<file path="config.mk">
export PLATFORM = ihp-sg13g2
export DESIGN_NAME = alu_pipe
export DESIGN_NICKNAME = d
export VERILOG_FILES = /design/src/rtl/alu_pipe.sv
export SDC_FILE = /design/constraint.sdc
export NUM_CORES = 1
export LEC_CHECK = 0
export ABC_AREA = 1
export BUFFER_PORTS_ARGS = -buffer_cell sg13g2_buf_4
export CORE_MARGIN = 20
export CORE_UTILIZATION = 58
export CTS_BUF_LIST = sg13g2_buf_2
export CTS_CLUSTER_SIZE = 8
export DETAILED_ROUTE_END_ITERATION = 10
export HOLD_SLACK_MARGIN = 0.15
export PLACE_DENSITY = 0.8
export SETUP_SLACK_MARGIN = 0.5
export SLEW_MARGIN = 20
export SYNTH_ARGS = -nofsm -noshare
export SYNTH_HDL_FRONTEND = slang
export SYNTH_SLANG_ARGS = --single-unit
</file>
<file path="constraint.sdc">
create_clock -name clk_i -period 3.7 [get_ports clk_i]
set_clock_uncertainty 0.2 [all_clocks]
set_input_delay 0.74 -clock clk_i [delete_from_list [all_inputs] [get_ports clk_i]]
set_output_delay 0.74 -clock clk_i [all_outputs]
set_load 0.02 [all_outputs]
</file>
<file path="src/rtl/alu_pipe.sv">
// Pipelined ALU with carry-in, N/V/Z/C flags, optional 6502-style BCD add/sub and a
// single valid/ready output register stage. Decimal ops take one extra cycle for correction.
module alu_pipe #(
  parameter int unsigned WIDTH      = 16,
  parameter bit          DECIMAL_EN = 1'b1
) (
  input  logic             clk_i,
  input  logic             rst_i,
  input  logic             in_valid_i,
  output logic             in_ready_o,
  input  logic [WIDTH-1:0] op_a_i,
  input  logic [WIDTH-1:0] op_b_i,
  input  logic [3:0]       alu_op_i,
  input  logic             carry_i,
  input  logic             dec_i,
  output logic             out_valid_o,
  input  logic             out_ready_i,
  output logic [WIDTH-1:0] res_o,
  output logic [3:0]       flags_o
);

  localparam logic [3:0] OpPassA = 4'd0;
  localparam logic [3:0] OpPassB = 4'd1;
  localparam logic [3:0] OpAdd   = 4'd2;
  localparam logic [3:0] OpAddZp = 4'd3;
  localparam logic [3:0] OpSub   = 4'd4;
  localparam logic [3:0] OpOr    = 4'd5;
  localparam logic [3:0] OpXor   = 4'd6;
  localparam logic [3:0] OpAnd   = 4'd7;
  localparam logic [3:0] OpAsl   = 4'd8;
  localparam logic [3:0] OpLsr   = 4'd9;
  localparam logic [3:0] OpRol   = 4'd10;
  localparam logic [3:0] OpRor   = 4'd11;
  localparam logic [3:0] OpCmp   = 4'd12;

  typedef enum logic [0:0] {StIdle, StDecFix} state_e;

  state_e           state_q, state_d;
  logic             valid_q, valid_d;
  logic [WIDTH-1:0] res_q, res_d;
  logic [3:0]       flags_q, flags_d;

  logic [4:0] dec_lo_q;
  logic [3:0] dec_a_hi_q, dec_b_hi_q;
  logic       dec_sub_q, dec_v_q;

  logic slot_free, accept, is_dec;

  assign slot_free   = !valid_q || out_ready_i;
  assign in_ready_o  = !rst_i && (state_q == StIdle) && slot_free;
  assign accept      = in_valid_i && in_ready_o;
  assign is_dec      = DECIMAL_EN && dec_i && (alu_op_i == OpAdd || alu_op_i == OpSub);
  assign out_valid_o = valid_q;
  assign res_o       = res_q;
  assign flags_o     = flags_q;

  // Shared adder: SUB and CMP add the inverted B operand; CMP forces carry-in.
  logic [WIDTH-1:0] b_eff;
  logic             add_cin;
  logic [WIDTH:0]   add_sum;
  logic             add_v;
  logic [8:0]       zp_sum;
  logic             zp_v;
  logic [7:0]       byte_bin;
  logic             byte_v;

  always_comb begin
    b_eff    = (alu_op_i == OpSub || alu_op_i == OpCmp) ? ~op_b_i : op_b_i;
    add_cin  = (alu_op_i == OpCmp) ? 1'b1 : carry_i;
    add_sum  = {1'b0, op_a_i} + {1'b0, b_eff} + {{WIDTH{1'b0}}, add_cin};
    add_v    = (op_a_i[WIDTH-1] == b_eff[WIDTH-1]) && (add_sum[WIDTH-1] != op_a_i[WIDTH-1]);
    zp_sum   = {1'b0, op_a_i[7:0]} + {1'b0, op_b_i[7:0]};
    zp_v     = (op_a_i[7] == op_b_i[7]) && (zp_sum[7] != op_a_i[7]);
    byte_bin = op_a_i[7:0] + b_eff[7:0] + {7'b0, carry_i};
    byte_v   = (op_a_i[7] == b_eff[7]) && (byte_bin[7] != op_a_i[7]);
  end

  logic [WIDTH-1:0] bin_res, flag_src;
  logic             bin_c, bin_v, narrow, op_legal;
  logic [3:0]       bin_flags;

  always_comb begin
    bin_res  = '0;
    flag_src = '0;
    bin_c    = carry_i;
    bin_v    = 1'b0;
    narrow   = 1'b0;
    op_legal = 1'b1;
    case (alu_op_i)
      OpPassA: bin_res = op_a_i;
      OpPassB: bin_res = op_b_i;
      OpAdd, OpSub: begin
        bin_res = add_sum[WIDTH-1:0];
        bin_c   = add_sum[WIDTH];
        bin_v   = add_v;
      end
      OpAddZp: begin
        bin_res = {{(WIDTH-8){1'b0}}, zp_sum[7:0]};
        bin_c   = zp_sum[8];
        bin_v   = zp_v;
        narrow  = 1'b1;
      end
      OpOr:  bin_res = op_a_i | op_b_i;
      OpXor: bin_res = op_a_i ^ op_b_i;
      OpAnd: bin_res = op_a_i & op_b_i;
      OpAsl: begin
        bin_res = {op_a_i[WIDTH-2:0], 1'b0};
        bin_c   = op_a_i[WIDTH-1];
      end
      OpLsr: begin
        bin_res = {1'b0, op_a_i[WIDTH-1:1]};
        bin_c   = op_a_i[0];
      end
      OpRol: begin
        bin_res = {op_a_i[WIDTH-2:0], carry_i};
        bin_c   = op_a_i[WIDTH-1];
      end
      OpRor: begin
        bin_res = {carry_i, op_a_i[WIDTH-1:1]};
        bin_c   = op_a_i[0];
      end
      OpCmp: begin
        bin_res = op_a_i;
        bin_c   = add_sum[WIDTH];
      end
      default: op_legal = 1'b0;
    endcase
    flag_src = (alu_op_i == OpCmp) ? add_sum[WIDTH-1:0] : bin_res;
    if (!op_legal) begin
      bin_flags = 4'b0;
    end else if (narrow) begin
      bin_flags = {flag_src[7], bin_v, flag_src[7:0] == 8'd0, bin_c};
    end else begin
      bin_flags = {flag_src[WIDTH-1], bin_v, flag_src == '0, bin_c};
    end
  end

  // BCD correction on the latched nibble partial sums (B already inverted for SUB).
  logic       lo_c, hi_c;
  logic [3:0] lo_fix, hi_fix;
  logic [4:0] hi_sum;
  logic [7:0] dec_byte;

  always_comb begin
    lo_c     = dec_sub_q ? dec_lo_q[4] : (dec_lo_q > 5'd9);
    if (dec_sub_q) lo_fix = lo_c ? dec_lo_q[3:0] : dec_lo_q[3:0] - 4'd6;
    else           lo_fix = lo_c ? dec_lo_q[3:0] + 4'd6 : dec_lo_q[3:0];
    hi_sum   = {1'b0, dec_a_hi_q} + {1'b0, dec_b_hi_q} + {4'b0, lo_c};
    hi_c     = dec_sub_q ? hi_sum[4] : (hi_sum > 5'd9);
    if (dec_sub_q) hi_fix = hi_c ? hi_sum[3:0] : hi_sum[3:0] - 4'd6;
    else           hi_fix = hi_c ? hi_sum[3:0] + 4'd6 : hi_sum[3:0];
    dec_byte = {hi_fix, lo_fix};
  end

  always_comb begin
    state_d = state_q;
    valid_d = valid_q && !out_ready_i;
    res_d   = res_q;
    flags_d = flags_q;
    unique case (state_q)
      StIdle: begin
        if (accept && is_dec) begin
          state_d = StDecFix;
        end else if (accept) begin
          valid_d = 1'b1;
          res_d   = bin_res;
          flags_d = bin_flags;
        end
      end
      StDecFix: begin
        if (slot_free) begin
          state_d = StIdle;
          valid_d = 1'b1;
          res_d   = {{(WIDTH-8){1'b0}}, dec_byte};
          flags_d = {dec_byte[7], dec_v_q, dec_byte == 8'd0, hi_c};
        end
      end
      default: state_d = StIdle;
    endcase
  end

  always_ff @(posedge clk_i) begin
    if (rst_i) begin
      state_q <= StIdle;
      valid_q <= 1'b0;
      res_q   <= '0;
      flags_q <= '0;
    end else begin
      state_q <= state_d;
      valid_q <= valid_d;
      res_q   <= res_d;
      flags_q <= flags_d;
    end
  end

  always_ff @(posedge clk_i) begin
    if (accept && is_dec) begin
      dec_lo_q   <= {1'b0, op_a_i[3:0]} + {1'b0, b_eff[3:0]} + {4'b0, carry_i};
      dec_a_hi_q <= op_a_i[7:4];
      dec_b_hi_q <= b_eff[7:4];
      dec_sub_q  <= (alu_op_i == OpSub);
      dec_v_q    <= byte_v;
    end
  end

endmodule

</file>
; Yosys cells after proc, flatten, opt, wreduce, memory -nomap -nowiden
; Index checks and enable logic that the tools add are counted.
[word_totals]
elab_cells = 109
in_bits = 42
out_inout_bits = 22
regBits = 37
[classes]
n_addsub = 13
order_cmp = 2
n_eq_ne = 21
muxes = 33
reduce_logical = 26
bitwise = 5
[op_table]
columns = op, n
row1 = 16-bit case mux with 11 select lines, 1
row2 = 16-bit 2-to-1 mux, 5
row3 = 4-bit 2-to-1 mux, 11
row4 = 16-bit case mux with 2 select lines, 1
row5 = "4-bit equality test, second input constant", 5
row6 = 16-bit by 16-bit adder with 17-bit output, 1
row7 = 17-bit by 1-bit adder with 17-bit output, 1
row8 = 16-bit bitwise AND, 1
row9 = "4-bit by 3-bit equality test with 1-bit output, second input constant", 4
row10 = 16-bit zero test, 1
row11 = 8-bit zero test, 2
row12 = 16-bit inverter, 1
row13 = 16-bit bitwise OR, 1
row14 = 16-bit bitwise XOR, 1
row15 = 13-bit OR reduction, 1
row16 = 4-bit by 4-bit adder with 5-bit output, 2
row17 = 5-bit by 1-bit adder with 5-bit output, 2
row18 = "5-bit by 4-bit greater-than comparator with 1-bit output, second input constant", 2
row19 = 1-bit 2-to-1 mux, 10
row20 = 8-bit by 8-bit adder with 9-bit output, 1
row21 = 1-bit logical AND, 9
row22 = "4-bit by 3-bit adder with 4-bit output, second input constant", 2
row23 = 8-bit by 1-bit adder with 8-bit output, 1
row24 = 8-bit adder, 1
row25 = other kinds (17), 33

; Logic depth before layout (Yosys ltp)
; Gate-level depths: netlist of the first run.
[logic_depth]
depth_word = 13
depth_mapped = 28
depth_no_buf = 27

; Worst setup path before layout of the first run
; Ideal clock, no wire load.
[synth_path]
path_kind = in2reg
start = input alu_op_i[0]
end = register flags_q[1] (netlist: flags_o[1])
path_buffers = 2
path_stages = 25
setup_ns = 0.124
arrival_time_ns = 2.608
t_required_ns = 3.376
slack_ns = 0.767
path_cell_list = buf_8 > nor2_2 > nand2_2 > buf_8 > xor2_1 > inv_2 > nand2_2 > nand2_1 > nand2b_2 > nor2_2 > nand3_1 > nand2_2 > nand2_2 > nand2_2 > nand3_1 > nand2_2 > nand3_1 > nand2_2 > nand2_2 > o21ai_1 > xnor2_1 > a21o_2 > nor2_1 > nand2_2 > a21oi_2
[synth_via]
elab_chain_len = 13
word_cells_on_any_way = 37
classes_between = 2 x add/sub / 13 x eq/ne / 11 x mux / 11 x reduce/logical
[synth_lines]
columns = element, line
row1 = start: declaration, 13  ; input logic [3:0] alu_op_i,
row2 = 4-bit by 3-bit equality test with 1-bit output / 4-bit equality test (equally long branches), -
row3 = 1-bit logical OR, 68  ; b_eff = (alu_op_i == OpSub || alu_op_i == OpCmp) ? ~op_b_i : op_b_i;
row4 = 16-bit 2-to-1 mux, 68
row5 = 16-bit by 16-bit adder with 17-bit output, 70  ; add_sum = {1'b0, op_a_i} + {1'b0, b_eff} + {{WIDTH{1'b0}}, add_cin};
row6 = 17-bit by 1-bit adder with 17-bit output, 70
row7 = 16-bit case mux with 11 select lines, 89  ; case (alu_op_i)
row8 = 16-bit 2-to-1 mux, 128  ; flag_src = (alu_op_i == OpCmp) ? add_sum[WIDTH-1:0] : bin_res;
row9 = 16-bit zero test / 8-bit zero test (equally long branches), "134, 132"
row10 = 4-bit 2-to-1 mux, 131  ; end else if (narrow) begin
row11 = 4-bit 2-to-1 mux, 129  ; if (!op_legal) begin
row12 = 4-bit 2-to-1 mux, 164  ; end else if (accept) begin
row13 = 4-bit 2-to-1 mux, 162  ; if (accept && is_dec) begin
row14 = 4-bit case mux with 2 select lines, 160  ; unique case (state_q)
row15 = end signal: assignment, 192  ; flags_q <= flags_d;
row16 = end: declaration, 41  ; logic [3:0] flags_q, flags_d;
; Several ways; a longest one is shown, not always the timed one. The select of a mux whose other input is x is not followed.
; A chain may end at the register's enable or synchronous reset.

; Worst setup path after layout of the first run
[layout_path]
start = input alu_op_i[1]
end = register dec_b_hi_q[0]
[layout_via]
elab_chain_len = 4
word_cells_on_any_way = 8
classes_between = 3 x eq/ne / 1 x mux / 4 x reduce/logical
[layout_lines]
columns = element, line
row1 = 4-bit by 2-bit equality test with 1-bit output / 4-bit by 3-bit equality test with 1-bit output (equally long branches), "52, 68"
row2 = 1-bit logical OR, 52  ; assign is_dec = DECIMAL_EN && dec_i && (alu_op_i == OpAdd || alu_op_i == OpSub);
row3 = 1-bit logical AND, 52
row4 = 1-bit logical AND, 197  ; if (accept && is_dec) begin
row5 = end signal: assignment, 200  ; dec_b_hi_q <= b_eff[7:4];
row6 = end: declaration, 44  ; logic [3:0] dec_a_hi_q, dec_b_hi_q;
; Several ways; a longest one is shown, not always the timed one.

==> out/qor.log, run 1 <==
qor: synth.synth_top_cells_by_area dfrbpq_1, nand2_1, a21oi_1
qor: power_and_ir_drop.post-layout-total-power 1.340 mW
qor: clocking.clock_tree_from_tritoncts done
qor: worst_setup_path.critical-path-top-delay-family buffers and inverters
qor: grt.grtUsageTotal 0.1037
qor: grt.vias_in_the_first_global_route 4827
qor: sta.timing.setup.tns 0 ns
qor: die.die_x 153.8 microns
qor: grt.grt_start_max_net_pins 9
qor: routing.post-route-drc-count 0
qor: layout.final_cell_count_no_fill 837
qor: worst_setup_path.crit_top_cell buf_1
qor: worst_setup_path.timing_worst_setup_path_type primary input to register
qor: synth.distinct_cell_type_count_after_synthesis 32
qor: sta.slew_headroom 0.8432
qor: synth.synth_seq_cells 37
qor: synth.syn-instance-count 676
qor: die.chipHeight 153.8 microns
qor: worst_setup_path.endpoint_kind register
qor: clocking.clock-sinks 37
qor: place.detailed_place_hpwl 14840 microns
qor: place.finalWeightedCongestion 0.5397
qor: routing.drc_violation_total_after_the_first_tritonroute_iteration 372
qor: die.die_footprint 0.02364 sq mm
qor: layout.drive_gt1_frac 0.1362
qor: routing.detail_route.wl_per_cell 22.67 microns
qor: worst_setup_path.cp_max_fo 7
qor: worst_setup_path.cpPeakStageDelay 0.18 ns
qor: place.portBuffers 63
qor: grt.first_pass_grt_wire_length 28960 microns
qor: routing.vias 5154
qor: synth.synth-warning-count 1
qor: synth.post-synth-top-count-cell nand2_1
qor: grt.initial_antenna_violation_count 0
qor: layout.post-route-cell-area 0.009299 sq mm
qor: worst_setup_path.start_kind primary input
qor: sta.post-route-worst-setup-slack 0.3928 ns
qor: routing.post_route_ant_nets 0
qor: sta.period_share 0.8938
qor: sta.finalHoldViolCount 0
qor: clocking.numCtsBuffers 9
qor: synth.netlist.area_leader.share 0.2415
qor: run_status.outcome completed
qor: die.initial_core_util 0.6045
qor: clocking.clkLatencyLatePin 0.24 ns
qor: synth.avgSynthCellArea 11.10 sq um
qor: worst_hold_path.path_class_of_the_lowest_slack_min_delay_path register to register
qor: place.placed_cell_area 0.008617 sq mm
qor: power_and_ir_drop.power.ir.vdd_worst 0.005194 V
qor: layout.final_nets 878
qor: routing.dr.pass1.iters 4
qor: synth.netlist_top_cells_count nand2_1, inv_1, nor2_1
qor: clocking.cts-root-to-sink-buffers 2
qor: synth.synth_sequential_area_ratio 0.2415
qor: worst_setup_path.cpMaxStageDelayCell xor2_1
qor: worst_setup_path.cp.arrival 3.23 ns
qor: layout.antenna_cells 0
qor: layout.area_growth_syn_to_layout 23.88%
qor: sta.clock.fmax 0.3024 GHz
qor: routing.vias_per_cell 6.158
qor: run.drv.max_cap_violation_count 0
qor: grt.grt_overflow 0
qor: clocking.clock_tree.root_cell buf_2
qor: place.dpl.cell_count 773
qor: die.well_tap_count 0
qor: sta.maxSlewViolCount 0
qor: synth.synth_area 0.007506 sq mm
qor: routing.detail_route.wirelength 18980 microns
qor: sta.drv_fanout 0
qor: worst_setup_path.worst-endpoint-required 3.62 ns
qor: place.place_worst_setup_slack 0.2465 ns
qor: sta.setup-violations-final 0
qor: clocking.htree_levels 3
qor: die.io-pin-count 64
qor: synth.yosys.area.top_type dfrbpq_1
qor: synth.postSynth.topFlopCell dfrbpq_1
qor: clocking.worst_setup_hold_path_clk_slew 0.06 ns
qor: sta.grt_setup_unrepaired no
qor: worst_setup_path.r2r_slack 0.98 ns
qor: power_and_ir_drop.cellLeakagePower 249.7 nW
qor: sta.final.min_clock_period 3.307 ns
qor: die.core_region_area 0.01242 sq mm
qor: sta.tightestPinTransition 0.3932 ns
qor: power_and_ir_drop.p_per_area 144.1 mW/mm^2
qor: die.placement_rows 29
qor: worst_setup_path.worstPathBufferInverterCount 27
==> worst paths after layout <==
| check | from | end | depth (start not counted) |
|---|---|---|---|
| worst max-delay path | alu_op_i[1] | dec_b_hi_q[0]$_DFFE_PP_ | 31 |
| worst min-delay path | dec_lo_q[0]$_DFFE_PP_ | dec_lo_q[0]$_DFFE_PP_ | 2 |
| worst max register to register | dec_lo_q[1]$_DFFE_PP_ | flags_o[1]$_SDFFE_PP0P_ | 18 |
| worst min register to register | dec_lo_q[0]$_DFFE_PP_ | dec_lo_q[0]$_DFFE_PP_ | 2 |
==> stage by stage <==
stage,hold slack [ns],utilization
finish,0.1565,0.7488
global route,0.1822,0.7488
CTS,0.1522,0.7281
detailed placement,0.09860,0.6939
global placement,0.09395,0.6939
floorplan,0.07436,-
==> registers in the layout (all words and copies together) (netlist names) <==
register and flops:
res_o 16, dec_lo_q 5, dec_a_hi_q 4, dec_b_hi_q 4, flags_o 4, dec_sub_q 1
dec_v_q 1, out_valid_o 1, state_q 1
==> metal layers <==
| metal | routed length [microns] | vias to the layer above | GRT usage |
|---|---|---|---|
| Metal1 | - | 2538 | - |
| Metal2 | 9009 | 2347 | 0.2569 |
| Metal3 | 8444 | 265 | 0.1671 |
| Metal4 | 1502 | 4 | 0.001549 |
| Metal5 | 22 | - | 0 |
==> placed cells by master, fill, tap and decap left out, drive strengths merged <==
cell	instances
nor3	12
or2	1
nor4	5
dfrbpq	37
inv	84
and2	9
nand2	149
nand4	6
nand2b	18
nand3b	2
a21oi	62
nor2b	13
o21ai	50
a22oi	31
nand3	26
xnor2	27
xor2	24
dlygate4sd3	20
nor2	74
buf	130
tiehi	37
a221oi	15
a21o	5
==> worst min-delay path: stages, from the launching register on <==
cell,delay (ns)
dfrbpq_1,0.21
nor2_1,0.08
a21oi_1,0.04
==> cells by family (layout without fill, tap and decap cells) <==
| logic type | count (synthesis) | after routing | synth area share |
|---|---|---|---|
| AOI/OAI and AO/OA | 163 | 163 | 0.2194 |
| other | 1 | 37 | 0.0009670 |
| and+or+nand+nor | 315 | 315 | 0.3457 |
| buffers and inverters | 109 | 234 | 0.09380 |
| xor gates and xnor gates | 51 | 51 | 0.09864 |
| DFF | 37 | 37 | 0.2415 |
==> layout make-up <==
type | count | area (sq um)
Sequential cell | 37 | 1813
Clock inverter | 3 | 16.33
Fill cell | 619 | 3119
Clock buffer | 9 | 81.65
Timing Repair Buffer | 141 | 1671
Tie cell | 37 | 268.5
Inverter | 81 | 448.2
Multi-Input combinational cell | 529 | 5000
==> power by group <==
group	switching (mW)	total, mW	internal, mW
combinational	0.327	0.575	0.248
sequential	0.0248	0.628	0.603
clock	0.0866	0.137	0.0502
total	0.438	1.34	0.902
==> timing repair <==
item	in CTS	in global routing
hold endpoints to repair	20	0
hold buffers	20	0
setup buffers	0	32
resized for setup	0	6
endpoints found under the setup margin	0	7
No activity file was read; power rests on OpenSTA's default activity.
==> run 2, diff against run 1 <==
- CAP_MARGIN: default -> 10
- CELL_PAD_IN_SITES_DETAIL_PLACEMENT: default -> 1
- CELL_PAD_IN_SITES_GLOBAL_PLACEMENT: default -> 1
- CORE_UTILIZATION: 58 -> 45
- PLACE_DENSITY: 0.8 -> default
- PLACE_DENSITY_LB_ADDON: default -> 0.1
==> out/qor.log, run 2 (same netlist as run 1, synthesis figures left out) <==
qor: run_status.outcome completed [unchanged]
qor: power_and_ir_drop.p_per_area 146.2 mW/mm^2 [was 144.1 mW/mm^2]
qor: layout.seq_area 0.001813 sq mm [unchanged]
qor: layout.final_nets 858 [was 878]
qor: die.core_region_area 0.01605 sq mm [was 0.01242 sq mm]
qor: routing.drc_violation_total_after_the_first_tritonroute_iteration 305 [was 372]
qor: layout.largest_reg_flops 16 [unchanged]
qor: layout.total_area_of_multi_input_combinational_cells 0.005010 sq mm [was 0.005000 sq mm]
qor: worst_setup_path.timing_worst_setup_path_type primary input to register [unchanged]
qor: place.placed_cell_area 0.008615 sq mm [was 0.008617 sq mm]
qor: layout.layout.cells.most_common nand2_1 [unchanged]
qor: clocking.cts-root-to-sink-buffers 2 [unchanged]
qor: sta.tightestPinTransition 0.4085 ns [was 0.3932 ns]
qor: layout.layout.cells.most_common_list nand2_1, inv_1, nor2_1, buf_4, a21oi_1 [unchanged]
qor: worst_setup_path.worst-endpoint-required 3.62 ns [about the same]
qor: grt.vias_in_the_first_global_route 5044 [was 4827]
qor: die.io-pin-count 64 [unchanged]
qor: grt.grtUsageTotal 0.09807 [was 0.1037]
qor: clocking.worst_setup_hold_path_clk_slew 0.06 ns [about the same]
qor: die.placement_rows 33 [was 29]
qor: sta.final.min_clock_period 3.099 ns [was 3.307 ns]
qor: place.portBuffers 63 [unchanged]
qor: clocking.clkLatencyLatePin 0.24 ns [about the same]
qor: routing.detail_route.wl_per_cell 25.27 microns [was 22.67 microns]
qor: routing.metal4WireLength 709 microns [was 1502 microns]
qor: routing.vias 4866 [was 5154]
qor: worst_setup_path.cp_max_fo 7 [unchanged]
qor: layout.antenna_cells 0 [unchanged]
qor: sta.setup-violations-final 0 [unchanged]
qor: place.detailed_place_hpwl 16980 microns [was 14840 microns]
qor: worst_hold_path.path_class_of_the_lowest_slack_min_delay_path register to register [unchanged]
qor: sta.grt_setup_unrepaired no [unchanged]
qor: run.drv.max_cap_violation_count 0 [unchanged]
qor: clocking.clock_tree_from_tritoncts done [unchanged]
qor: sta.clock.fmax 0.3227 GHz [was 0.3024 GHz]
qor: routing.detail_route.wirelength 20640 microns [was 18980 microns]
qor: routing.post-route-drc-count 0 [unchanged]
qor: sta.drv_fanout 0 [unchanged]
qor: worst_setup_path.start_kind primary input [unchanged]
qor: worst_setup_path.endpoint_kind register [unchanged]
qor: clocking.clock-sinks 37 [unchanged]
qor: power_and_ir_drop.cellLeakagePower 382.8 nW [was 249.7 nW]
qor: routing.wl_metal3 9377 microns [was 8444 microns]
qor: clocking.clock_tree.root_cell buf_2 [unchanged]
qor: layout.drive_gt1_frac 0.1432 [was 0.1362]
qor: die.well_tap_count 0 [unchanged]
qor: grt.grt_start_max_net_pins 9 [unchanged]
qor: grt.grt_overflow 0 [unchanged]
qor: routing.routedLengthmetal2 10560 microns [was 9009 microns]
qor: grt.initial_antenna_violation_count 0 [unchanged]
qor: die.chipHeight 169.2 microns [was 153.8 microns]
qor: sta.maxSlewViolCount 0 [unchanged]
qor: sta.period_share 0.8376 [was 0.8938]
qor: routing.vias_per_cell 5.956 [was 6.158]
qor: sta.finalHoldViolCount 0 [unchanged]
qor: power_and_ir_drop.post-layout-total-power 1.339 mW [was 1.340 mW]
qor: grt.first_pass_grt_wire_length 32460 microns [was 28960 microns]
qor: clocking.numCtsBuffers 9 [unchanged]
qor: layout.post-route-cell-area 0.009155 sq mm [was 0.009299 sq mm]
qor: die.die_x 169.2 microns [was 153.8 microns]
qor: place.finalWeightedCongestion 0.5240 [was 0.5397]
qor: routing.post_route_ant_nets 0 [unchanged]
qor: layout.n_fill_cell 1267 [was 619]
qor: power_and_ir_drop.power.ir.vdd_worst 0.003426 V [was 0.005194 V]
qor: die.die_footprint 0.02861 sq mm [was 0.02364 sq mm]
qor: sta.slew_headroom 0.8371 [was 0.8432]
qor: worst_setup_path.cp.arrival 3.02 ns [was 3.23 ns]
qor: routing.dr.pass1.iters 5 [was 4]
qor: sta.timing.setup.tns 0 ns [unchanged]
qor: clocking.htree_levels 3 [unchanged]
qor: die.initial_core_util 0.4678 [was 0.6045]
qor: layout.area_growth_syn_to_layout 21.97% [was 23.88%]
==> run 2: changes by cell type in the layout (fill, tap and decap cells not counted), sizes merged <==
| cell | change |
|---|---|
| buf | -19 |
| dlygate4sd3 | -1 |
==> run 2: timing repair <==
item / CTS / global route
endpoints found under the hold margin: 19 / 0
setup buffers: 3 / 10
gates cloned: 0 / 0
gates resized for setup: 1 / 7
pin swaps: 2 / 7
hold buffers: 19 / 0
endpoints found under the setup margin: 2 / 6
==> run 2: per-layer routing <==
metal / share of wire / GRT usage / vias up
Metal1: - / - / 2502
Metal2: 0.51 / 0.2484 / 2239
Metal3: 0.45 / 0.1542 / 125
Metal4: 0.034 / 0.0008004 / 0
Metal5: 0 / 0 / -
==> run 2: layout make-up <==
cell class / instances / share of cell area
Clock buffer: 9 / 0.008918
Clock inverter: 3 / 0.001784
Inverter: 81 / 0.04895
Multi-Input combinational cell: 529 / 0.5472
Sequential cell: 37 / 0.1980
Tie cell: 37 / 0.02933
Timing Repair Buffer: 121 / 0.1659
==> run 2: stage by stage <==
stage,hold WS [ns],instances,util,setup WS (ns)
2_1_floorplan,0.07436,712,-,0.7673
3_3_place_gp,0.09373,773,0.5369,0.3163
3_5_place_dp,0.09717,773,0.5369,0.2056
4_1_cts,0.1510,807,0.5638,0.5170
5_1_grt,0.1771,817,0.5706,0.4623
6_report,0.1443,817,0.5706,0.6009
==> run 2: power by group <==
part           switching, mW  internal, mW  total [mW]
Clock                 0.0861        0.0502       0.137
Combinational          0.330         0.245       0.575
Sequential            0.0241         0.603       0.627
Total                  0.440         0.898        1.34
==> run 2: path summary, 6_finish.rpt <==
| kind | startpoint | endpoint | slack [ns] | cells after the start |
|---|---|---|---|---|
| setup / recovery | alu_op_i[0] | flags_o[1]$_SDFFE_PP0P_ | 0.60 | 26 |
| hold / removal | res_o[11]$_SDFFE_PP0P_ | res_o[11]$_SDFFE_PP0P_ | 0.14 | 2 |
| setup reg to reg | dec_lo_q[1]$_DFFE_PP_ | flags_o[1]$_SDFFE_PP0P_ | 0.98 | 18 |
| hold reg to reg | res_o[11]$_SDFFE_PP0P_ | res_o[11]$_SDFFE_PP0P_ | 0.14 | 2 |
==> run 2: critical path, stage by stage <==
cell and delay (ns):
buf_4 0.07, nor2_2 0.09, nand2_2 0.08, buf_4 0.11, xor2_1 0.13, buf_1 0.10, nand2_2 0.04, nand2_1 0.08
nand2b_2 0.13, nor2_2 0.07, nand3_1 0.11, nand2_2 0.07, nand2_2 0.05, nand2_2 0.04, nand3_1 0.12, nand2_2 0.06
nand3_1 0.12, nand2_2 0.05, nand2_2 0.06, o21ai_1 0.10, buf_2 0.12, xnor2_1 0.10, a21o_2 0.16, nor2_1 0.09
nand2_2 0.07, a21oi_2 0.06
